File: src/rtl/fp8_mul_pkg.sv
// Shared widths and tag type for the FP8 multiplier arbiter slice.
// Every block that touches requester ids or result payloads imports these.
package fp8_mul_pkg;

    localparam int OPND_W  = 40;
    localparam int RES_W   = 96;
    localparam int NREQ    = 2;
    localparam int ENTRY_W = RES_W + 1;

    // Travels alongside an operation in the multiplier pipe so the result
    // can be attributed to its requester.
    typedef struct packed {
        logic valid;
        logic id;
    } tag_t;

endpackage

File: src/rtl/fp8_resp_fifo.sv
// Response FIFO: DEPTH entries of {id,result}, head presented from flops.
// Push and pop may coincide at any occupancy; the caller never pushes when full.
module fp8_resp_fifo
    import fp8_mul_pkg::*;
#(
    parameter int DEPTH = 4
) (
    input  logic               clk,
    input  logic               rst,
    input  logic               push,
    input  logic [ENTRY_W-1:0] push_data,
    input  logic               pop,
    output logic               head_valid,
    output logic [ENTRY_W-1:0] head_data
);

    localparam int PTR_W = (DEPTH > 1) ? $clog2(DEPTH) : 1;
    localparam int CNT_W = $clog2(DEPTH + 1);

    logic [ENTRY_W-1:0] mem [DEPTH];
    logic [PTR_W-1:0]   wr_ptr;
    logic [PTR_W-1:0]   rd_ptr;
    logic [CNT_W-1:0]   count;
    logic               do_pop;

    function automatic logic [PTR_W-1:0] next_ptr(input logic [PTR_W-1:0] p);
        return (p == PTR_W'(DEPTH - 1)) ? '0 : p + 1'b1;
    endfunction

    assign head_valid = (count != '0);
    assign do_pop     = pop & head_valid;
    assign head_data  = head_valid ? mem[rd_ptr] : '0;

    // NOTE: sequential state uses non-blocking assignments so every flop samples pre-edge values.
    always_ff @(posedge clk or posedge rst) begin
        if (rst) begin
            wr_ptr <= '0;
            rd_ptr <= '0;
            count  <= '0;
        end else begin
            if (push)
                wr_ptr <= next_ptr(wr_ptr);
            if (do_pop)
                rd_ptr <= next_ptr(rd_ptr);
            case ({push, do_pop})
                2'b10:   count <= count + 1'b1;
                2'b01:   count <= count - 1'b1;
                default: ;
            endcase
        end
    end

    // NOTE: storage is deliberately not reset; an entry is only visible once count covers it.
    always_ff @(posedge clk) begin
        if (push)
            mem[wr_ptr] <= push_data;
    end

endmodule

File: src/rtl/fp8_mul_arbiter.sv
// Two-requester round-robin front end for a shared fixed-latency FP8 vector
// multiplier, with credit flow control and an in-order response FIFO.
module fp8_mul_arbiter
    import fp8_mul_pkg::*;
#(
    parameter int LAT   = 2,
    parameter int DEPTH = 4
) (
    input  logic                     clk,
    input  logic                     rst,
    input  logic [NREQ-1:0]          req_valid,
    output logic [NREQ-1:0]          req_ready,
    input  logic [NREQ-1:0]          req_mode,
    input  logic [NREQ*OPND_W-1:0]   req_data,
    output logic                     mul_in_valid,
    output logic                     mul_e5m2mode,
    output logic [OPND_W-1:0]        mul_opnd,
    input  logic                     mul_out_valid,
    input  logic [RES_W-1:0]         mul_result,
    output logic                     resp_valid,
    input  logic                     resp_ready,
    output logic                     resp_id,
    output logic [RES_W-1:0]         resp_data,
    output logic                     err_sticky
);

    localparam int CRD_W = $clog2(DEPTH + 1);

    logic [CRD_W-1:0] credits;
    logic             rr_ptr;
    logic [NREQ-1:0]  grant;
    logic             grant_id;
    logic             hs;
    logic             resp_pop;
    logic             issue_id;
    tag_t             tag_sr [LAT];
    tag_t             tag_out;
    logic             fifo_push;
    logic [ENTRY_W-1:0] head_data;

    // NOTE: grant is defaulted before any branch so no path leaves it unassigned (no latch).
    always_comb begin
        grant = '0;
        if (!rst && credits != '0) begin
            if (&req_valid)
                grant[rr_ptr] = 1'b1;
            else
                grant = req_valid;
        end
    end

    assign req_ready = grant;
    assign grant_id  = grant[1];
    assign hs        = |grant;
    assign resp_pop  = resp_valid & resp_ready;

    // Credits cover both in-flight operations and queued responses.
    always_ff @(posedge clk or posedge rst) begin
        if (rst) begin
            credits      <= CRD_W'(DEPTH);
            rr_ptr       <= 1'b0;
            mul_in_valid <= 1'b0;
            mul_e5m2mode <= 1'b0;
            mul_opnd     <= '0;
            issue_id     <= 1'b0;
        end else begin
            mul_in_valid <= hs;
            if (hs && !resp_pop)
                credits <= credits - 1'b1;
            else if (resp_pop && !hs)
                credits <= credits + 1'b1;
            if (hs) begin
                mul_opnd     <= req_data[grant_id*OPND_W +: OPND_W];
                mul_e5m2mode <= req_mode[grant_id];
                issue_id     <= grant_id;
                rr_ptr       <= ~grant_id;
            end
        end
    end

    // Tag pipe mirrors the multiplier latency so tag_out lines up with mul_out_valid.
    always_ff @(posedge clk or posedge rst) begin
        if (rst) begin
            for (int i = 0; i < LAT; i++)
                tag_sr[i] <= '0;
            err_sticky <= 1'b0;
        end else begin
            tag_sr[0] <= tag_t'{valid: mul_in_valid, id: issue_id};
            for (int i = 1; i < LAT; i++)
                tag_sr[i] <= tag_sr[i-1];
            if (mul_out_valid != tag_out.valid)
                err_sticky <= 1'b1;
        end
    end

    assign tag_out   = tag_sr[LAT-1];
    assign fifo_push = mul_out_valid & tag_out.valid;

    fp8_resp_fifo #(
        .DEPTH (DEPTH)
    ) u_resp_fifo (
        .clk        (clk),
        .rst        (rst),
        .push       (fifo_push),
        .push_data  ({tag_out.id, mul_result}),
        .pop        (resp_ready),
        .head_valid (resp_valid),
        .head_data  (head_data)
    );

    assign resp_id   = head_data[RES_W];
    assign resp_data = head_data[RES_W-1:0];

endmodule

File: config.mk
export PLATFORM = ihp-sg13g2
export DESIGN_NAME = fp8_mul_arbiter
export DESIGN_NICKNAME = d
export VERILOG_FILES = /design/src/rtl/fp8_mul_pkg.sv /design/src/rtl/fp8_resp_fifo.sv /design/src/rtl/fp8_mul_arbiter.sv
export SDC_FILE = /design/constraint.sdc
export NUM_CORES = 1
export LEC_CHECK = 0
export ABC_AREA = 1
export BUFFER_PORTS_ARGS = -buffer_cell sg13g2_buf_2
export CAP_MARGIN = 30
export CORE_MARGIN = 18
export CORE_UTILIZATION = 60
export DETAILED_ROUTE_END_ITERATION = 10
export PLACE_DENSITY = 0.87
export SYNTH_ARGS = -nofsm -noshare
export SYNTH_HDL_FRONTEND = slang
export SYNTH_SLANG_ARGS = --single-unit
File: constraint.sdc
create_clock -name clk -period 3.3 [get_ports clk]
set_input_delay 0.165 -clock clk [delete_from_list [all_inputs] [get_ports clk]]
set_output_delay 0.165 -clock clk [all_outputs]
set_load 0.01 [all_outputs]
==> impl_metrics.yaml, run 1 <==
floorplanning:
  taps: 0
  chipWidth_um: 290
  die_area_mm2: 0.0840
  die_h_um: 290
  io_pins: 327
  initial_core_util_pct: 61.1
  fp-row-count: 66
  fp.coreArea_mm2: 0.0632
timing:
  worstMarginPinSlew_ns: 0.464
  setup_viol: 0
  hold_ws_ns: 0.0386
  min_period_ns: 2.10
  slew_viol_final: 0
  setup_tns_ns: 0
  finalCritPeriodShare_pct: 63.7
  fanout_violations: 0
  max_slew_margin_pct: 81.5
  finalWorstSetupSlack_ns: 1.20
  hold_viol: 0
  rsz0062_at_grt: "no"
  fmax_mhz: 475
  skew_ns: 0.00867
run_status:
  outcome: "finished clean"
finish:
  fin_util_pct: 74.1
  area_delta_synth_final_pct: 21.3
  drive_above_1_share_pct: 12.4
  layout.nets: 3433
  fillers: 2659
  antenna_cells: 0
synth:
  synth_area_mm2: 0.0387
  synth_xor_area_share_pct: 0.300
  synth_comb_area_leader: "compound AO/OA/AOI/OAI gates"
  synth.area.mux_share_pct: 0
  synth_top_cell_area_share_pct: 56.7
  synth_cells: 2373
  synthTopCellsByCount: "dfrbpq_1, o21ai_1, nand2_1"
  synthMostInstantiatedCell: "dfrbpq_1"
  ys_top_cells_by_area: "dfrbpq_1, o21ai_1, a21oi_1"
  synth_ff_type: "dfrbpq_1"
  yosys.area_share.simple_pct: 14.9
  synth_seq_area_share_pct: 56.7
  ys_seq_elements: 447
  synth.distinct_cells: 26
  synth_top_area_cell: "dfrbpq_1"
  synth-compound-area-share_pct: 18.3
  yosysWarnings: 1
  syn_area_per_cell_um2: 16.3
worst_setup_path:
  cp_common_cell: "buf_1"
  ff2ff_path_depth: 9
  r2r_setup_slack_ns: 1.55
  cp_num_buf_inv: 6
  path_delay_family: "buffers and inverters"
  crit_type: "flop to primary output"
  cp_slowest_cell: "buf_1"
  critPathMaxStageDelay_ns: 0.23
  rr_endpoint: "u_resp_fifo.mem[3][91]"
  end_kind: "primary output"
  arrival_ns: 1.94
  crit_chain: "buf_1, buf_1, buf_1, buf_1, buf_1, nand2b_1, nand3_1, a21oi_1, buf_2"
  worstPathMaxFanout: 8
  r2r-start: "tag_out[1]"
  worstPathRequired_ns: 3.13
  cp-start-kind: "flop"
clock_network:
  clk_latency_ns: 0.33
  clock_sinks: 447
  h-tree-depth: 3
  cts_tree: "done"
  clkTransAtPathRegs_ns: 0.03
  cts_setup_buffers: 0
  post_cts_resized: 0
  cts_buffers: 65
  clockBufferDepth: 3
  clockRootBuffer: "buf_8"
  postCtsHoldBufs: 4
grt:
  grt_max_degree: 9
  grt_use_total_pct: 12.3
  grt_pass1_wl_um: 126000
  grt_pass1_vias: 18600
  antenna_found_initial: 0
  overflow: 0
run:
  drv_cap: 0
power:
  powerDensity_mw_per_mm2: 472
  fin_total_pwr_uw: 22100
  p_leak_uw: 1.35
  worst_ir_drop_vdd_v: 0.00939
route:
  drcViolationCount: 0
  viasPerCell: 5.76
  ant_nets: 0
  vias: 18700
  totalWireLength_um: 81300
  first_pass_iters: 7
  drt_iter0_drc: 1317
  route.detailed.wl_per_inst_um: 25.0
min_path:
  hold_class: "input pin to flop"
  hp-start: "req_data[22]"
  min_to: "mul_opnd[22]"
  holdPathStages: 3
placement:
  io_buffers: 326
  dp.final_hpwl_um: 61900
  post-place-ws_ns: 1.52
  gp_congestion: 0.620
metrics by stage:
stage | instance area, um2 | std cells
after floorplan | 41500 | 2760
after global placement | 43900 | 3171
after detailed placement | 43900 | 3171
after CTS | 46800 | 3241
after global routing | 46900 | 3248
final | 46900 | 3248
routing by layer:
metal,vias to the layer above,GRT usage [%],routed length [um]
Metal5,-,0,16
Metal4,6,0.322,3560
Metal3,601,18.0,33300
Metal2,8605,32.4,44400
Metal1,9504,-,-
cell families after synthesis:
| kind of cell | count (synthesis) |
|---|---|
| AO/OA/AOI/OAI | 772 |
| AND/OR/NAND/NOR | 716 |
| flip-flops | 447 |
| buffers and inverters | 429 |
| XOR/XNOR | 8 |
| other | 1 |
cell usage in the layout, fill, tap and decap left out, types with 11 or more instances in the layout:
cell type	n
a21oi_1	295
a22oi_1	41
buf_1	264
buf_16	56
buf_2	326
dfrbpq_1	447
dlygate4sd3_1	11
inv_1	247
nand2_1	305
nand2b_1	195
nand3_1	99
nor2_1	105
o21ai_1	434
tiehi	388
flip-flops by register name, summed over array words and instances, names as in the netlist, 2 cells and up:
signal,flops
u_resp_fifo.mem,388
mul_opnd,40
credits,3
u_resp_fifo.count,3
tag_out,2
tag_sr,2
u_resp_fifo.rd_ptr,2
u_resp_fifo.wr_ptr,2
worst min-delay path, cell delays in order:
cell and delay, ns:
buf_2 0.05, a22oi_1 0.05, o21ai_1 0.04
power breakdown:
group,total [uW],switching [uW],internal [uW]
clock,4150,1500,2650
combinational,6450,3810,2640
sequential,11500,846,10700
final cells by class:
| class | count | area (um2) | share of cell area, % |
|---|---|---|---|
| flip-flops and latches | 447 | 21900 | 46.7 |
| repair buffers | 602 | 5070 | 10.8 |
| inverters | 249 | 1360 | 2.91 |
| clock inverters | 1 | 5.44 | 0.0116 |
| multi-input cells | 1496 | 13000 | 27.7 |
| tie cells | 388 | 2820 | 6.01 |
| clock buffers | 65 | 2750 | 5.87 |
worst max path at each step:
stage                               start                      to  slack [ns]  cells past startpoint
global placement            mul_out_valid  u_resp_fifo.mem[2][67]        1.59                      9
detailed placement          mul_out_valid  u_resp_fifo.mem[0][62]        1.52                      9
global route        u_resp_fifo.rd_ptr[0]           resp_data[38]        1.03                     10
finish              u_resp_fifo.rd_ptr[0]           resp_data[31]        1.20                      9
floorplan                             rst              credits[0]        1.50                      7
CTS                 u_resp_fifo.rd_ptr[0]           resp_data[31]        1.19                      9
Note: power is estimated with default switching activity, not from simulation.
==> inputs of run 2 (changes only) <==
--- a/config.mk
+++ b/config.mk
@@ -9,9 +9,9 @@
 export BUFFER_PORTS_ARGS = -buffer_cell sg13g2_buf_2
 export CAP_MARGIN = 30
 export CORE_MARGIN = 18
-export CORE_UTILIZATION = 60
+export CORE_UTILIZATION = 57
 export DETAILED_ROUTE_END_ITERATION = 10
-export PLACE_DENSITY = 0.87
+export PLACE_DENSITY = 0.83
 export SYNTH_ARGS = -nofsm -noshare
 export SYNTH_HDL_FRONTEND = slang
 export SYNTH_SLANG_ARGS = --single-unit
==> constraint.sdc (replaced) <==
create_clock -name clk -period 2.05 [get_ports clk]
set_input_delay 0.1025 -clock clk [delete_from_list [all_inputs] [get_ports clk]]
set_output_delay 0.1025 -clock clk [all_outputs]
set_load 0.01 [all_outputs]
==> run 2 against run 1 <==
Compared with the run above: setup slack got worse by 1.1 ns; non-clock buffer count rose by 184; flip-flop and latch count did not move; utilization rose by 0.11 points; total power rose by 64%; clock skew rose by 0.0036 ns; sequential power rose by 62%; critical endpoint is now mul_opnd[24].
==> impl_metrics.yaml, run 2 (same netlist as run 1, synthesis figures left out) <==
run_status:
  outcome: "finished clean"
timing:
  setup_tns_ns: 0
  hold_viol: 0
  hold_ws_ns: 0.0245
  worstMarginPinSlew_ns: 0.460
  slew_viol_final: 0
  fanout_violations: 0
  fmax_mhz: 525
  finalCritPeriodShare_pct: 92.9
  rsz0062_at_grt: "no"
  max_slew_margin_pct: 81.7
  min_period_ns: 1.90
  finalWorstSetupSlack_ns: 0.146
  skew_ns: 0.0123
  setup_viol: 0
min_path:
  min_to: "u_resp_fifo.mem[3][55]"
  hp-start: "mul_result[55]"
  holdPathStages: 3
  hold_class: "input pin to flop"
power:
  powerDensity_mw_per_mm2: 730
  worst_ir_drop_vdd_v: 0.0205
  p_leak_uw: 1.48
finish:
  layout_common_cells: "dfrbpq_1, o21ai_1, tiehi, buf_2, nand2_1"
  antenna_cells: 0
  drive_above_1_share_pct: 12.5
  top_register: "u_resp_fifo.mem"
  layout.nets: 3617
  area_delta_synth_final_pct: 28.5
  largestRegisters: "u_resp_fifo.mem: 388 flops, mul_opnd: 40 flops"
  fin_cells: 3432
  largest_reg_flops: 388
  final_common_cell: "dfrbpq_1"
clock_network:
  cts_setup_buffers: 0
  h-tree-depth: 3
  clockRootBuffer: "buf_8"
  clockBufferDepth: 3
  clkTransAtPathRegs_ns: 0.03
  clock_sinks: 447
  cts_buffers: 65
  cts_tree: "done"
  clk_latency_ns: 0.34
route:
  first_pass_iters: 5
  drt_iter0_drc: 1711
  ant_nets: 0
  route.detailed.wl_per_inst_um: 25.5
  wl_metal4_um: 5920
  drcViolationCount: 0
  totalWireLength_um: 87400
  vias: 20000
  wl_metal3_um: 34700
  wl_metal2_um: 46700
  viasPerCell: 5.81
worst_setup_path:
  r2r_setup_slack_ns: 0.15
  rr_endpoint: "mul_opnd[24]"
  cp-start-kind: "flop"
  arrival_ns: 2.09
  end_kind: "flop"
  crit_type: "flop to flop"
  worstPathRequired_ns: 2.23
  r2r-start: "credits[0]"
  ff2ff_path_depth: 9
  worstPathMaxFanout: 8
placement:
  io_buffers: 326
  dp.final_hpwl_um: 60100
  post-place-ws_ns: 0.567
  dp.cells: 3206
  gp_congestion: 0.609
grt:
  grt_pass1_vias: 19400
  grt_max_degree: 9
  overflow: 0
  grt_pass1_wl_um: 135000
  grt_use_total_pct: 12.6
  antenna_found_initial: 0
floorplanning:
  die_area_mm2: 0.0879
  fp.coreArea_mm2: 0.0669
  fp-row-count: 68
  die_h_um: 296
  taps: 0
  chipWidth_um: 296
  initial_core_util_pct: 57.8
  io_pins: 327
run:
  drv_cap: 0
-- run 2: report_power, final --
part	total [uW]	switching, uW	internal, uW
combinational	10900	6340	4580
clock	6700	2440	4270
sequential	18600	1410	17200
-- run 2: metrics by stage --
step	area (um2)	utilization [%]	total power (uW)
after floorplan	41500	-	24800
after global placement	44300	66.2	28400
after detailed placement	44300	66.2	28900
after CTS	49600	74.1	35900
after global routing	49700	74.3	38000
final	49700	74.3	36200
-- run 2: worst max-delay path by stage --
stage | startpoint | end | slack (ns) | depth (start not counted)
after global placement | tag_out[1] | u_resp_fifo.mem[1][47] | 0.56 | 6
after floorplan | rst | credits[0] | 0.31 | 7
after global routing | u_resp_fifo.rd_ptr[0] | resp_data[22] | 0.02 | 8
final | credits[0] | mul_opnd[24] | 0.15 | 9
after detailed placement | tag_out[1] | u_resp_fifo.mem[1][47] | 0.57 | 6
after CTS | u_resp_fifo.rd_ptr[0] | resp_data[22] | 0.18 | 8
-- run 2: per-layer routing --
layer / vias up / part of all wire (%) / global-route usage (%)
Metal5: - / 0.030 / 0
Metal4: 15 / 6.8 / 0.989
Metal3: 890 / 40 / 17.8
Metal2: 9181 / 53 / 33.5
Metal1: 9866 / - / -
-- run 2: worst max-delay path, stage by stage, from the launching register on --
cell,delay (ns)
dfrbpq_1,0.22
nor2_2,0.09
nand2_1,0.05
nand2_2,0.08
nor3_1,0.24
buf_1,0.22
buf_1,0.23
a22oi_1,0.11
dlygate4sd3_1,0.43
o21ai_1,0.08
-- run 2: cell type report --
| cell class | count | area (um2) |
|---|---|---|
| tie | 388 | 2820 |
| fill | 2700 | 17200 |
| clock buffer | 65 | 2750 |
| multi-input combinational | 1496 | 13000 |
| clock inverter | 1 | 5.44 |
| timing repair buffer | 786 | 7840 |
| sequential | 447 | 21900 |
| inverter | 249 | 1360 |
-- run 2: repair_timing --
item	4_1_cts	5_1_grt
endpoints found under the hold margin	276	5
hold buffers	155	5
endpoints found under the setup margin	0	7
resized for setup	0	1
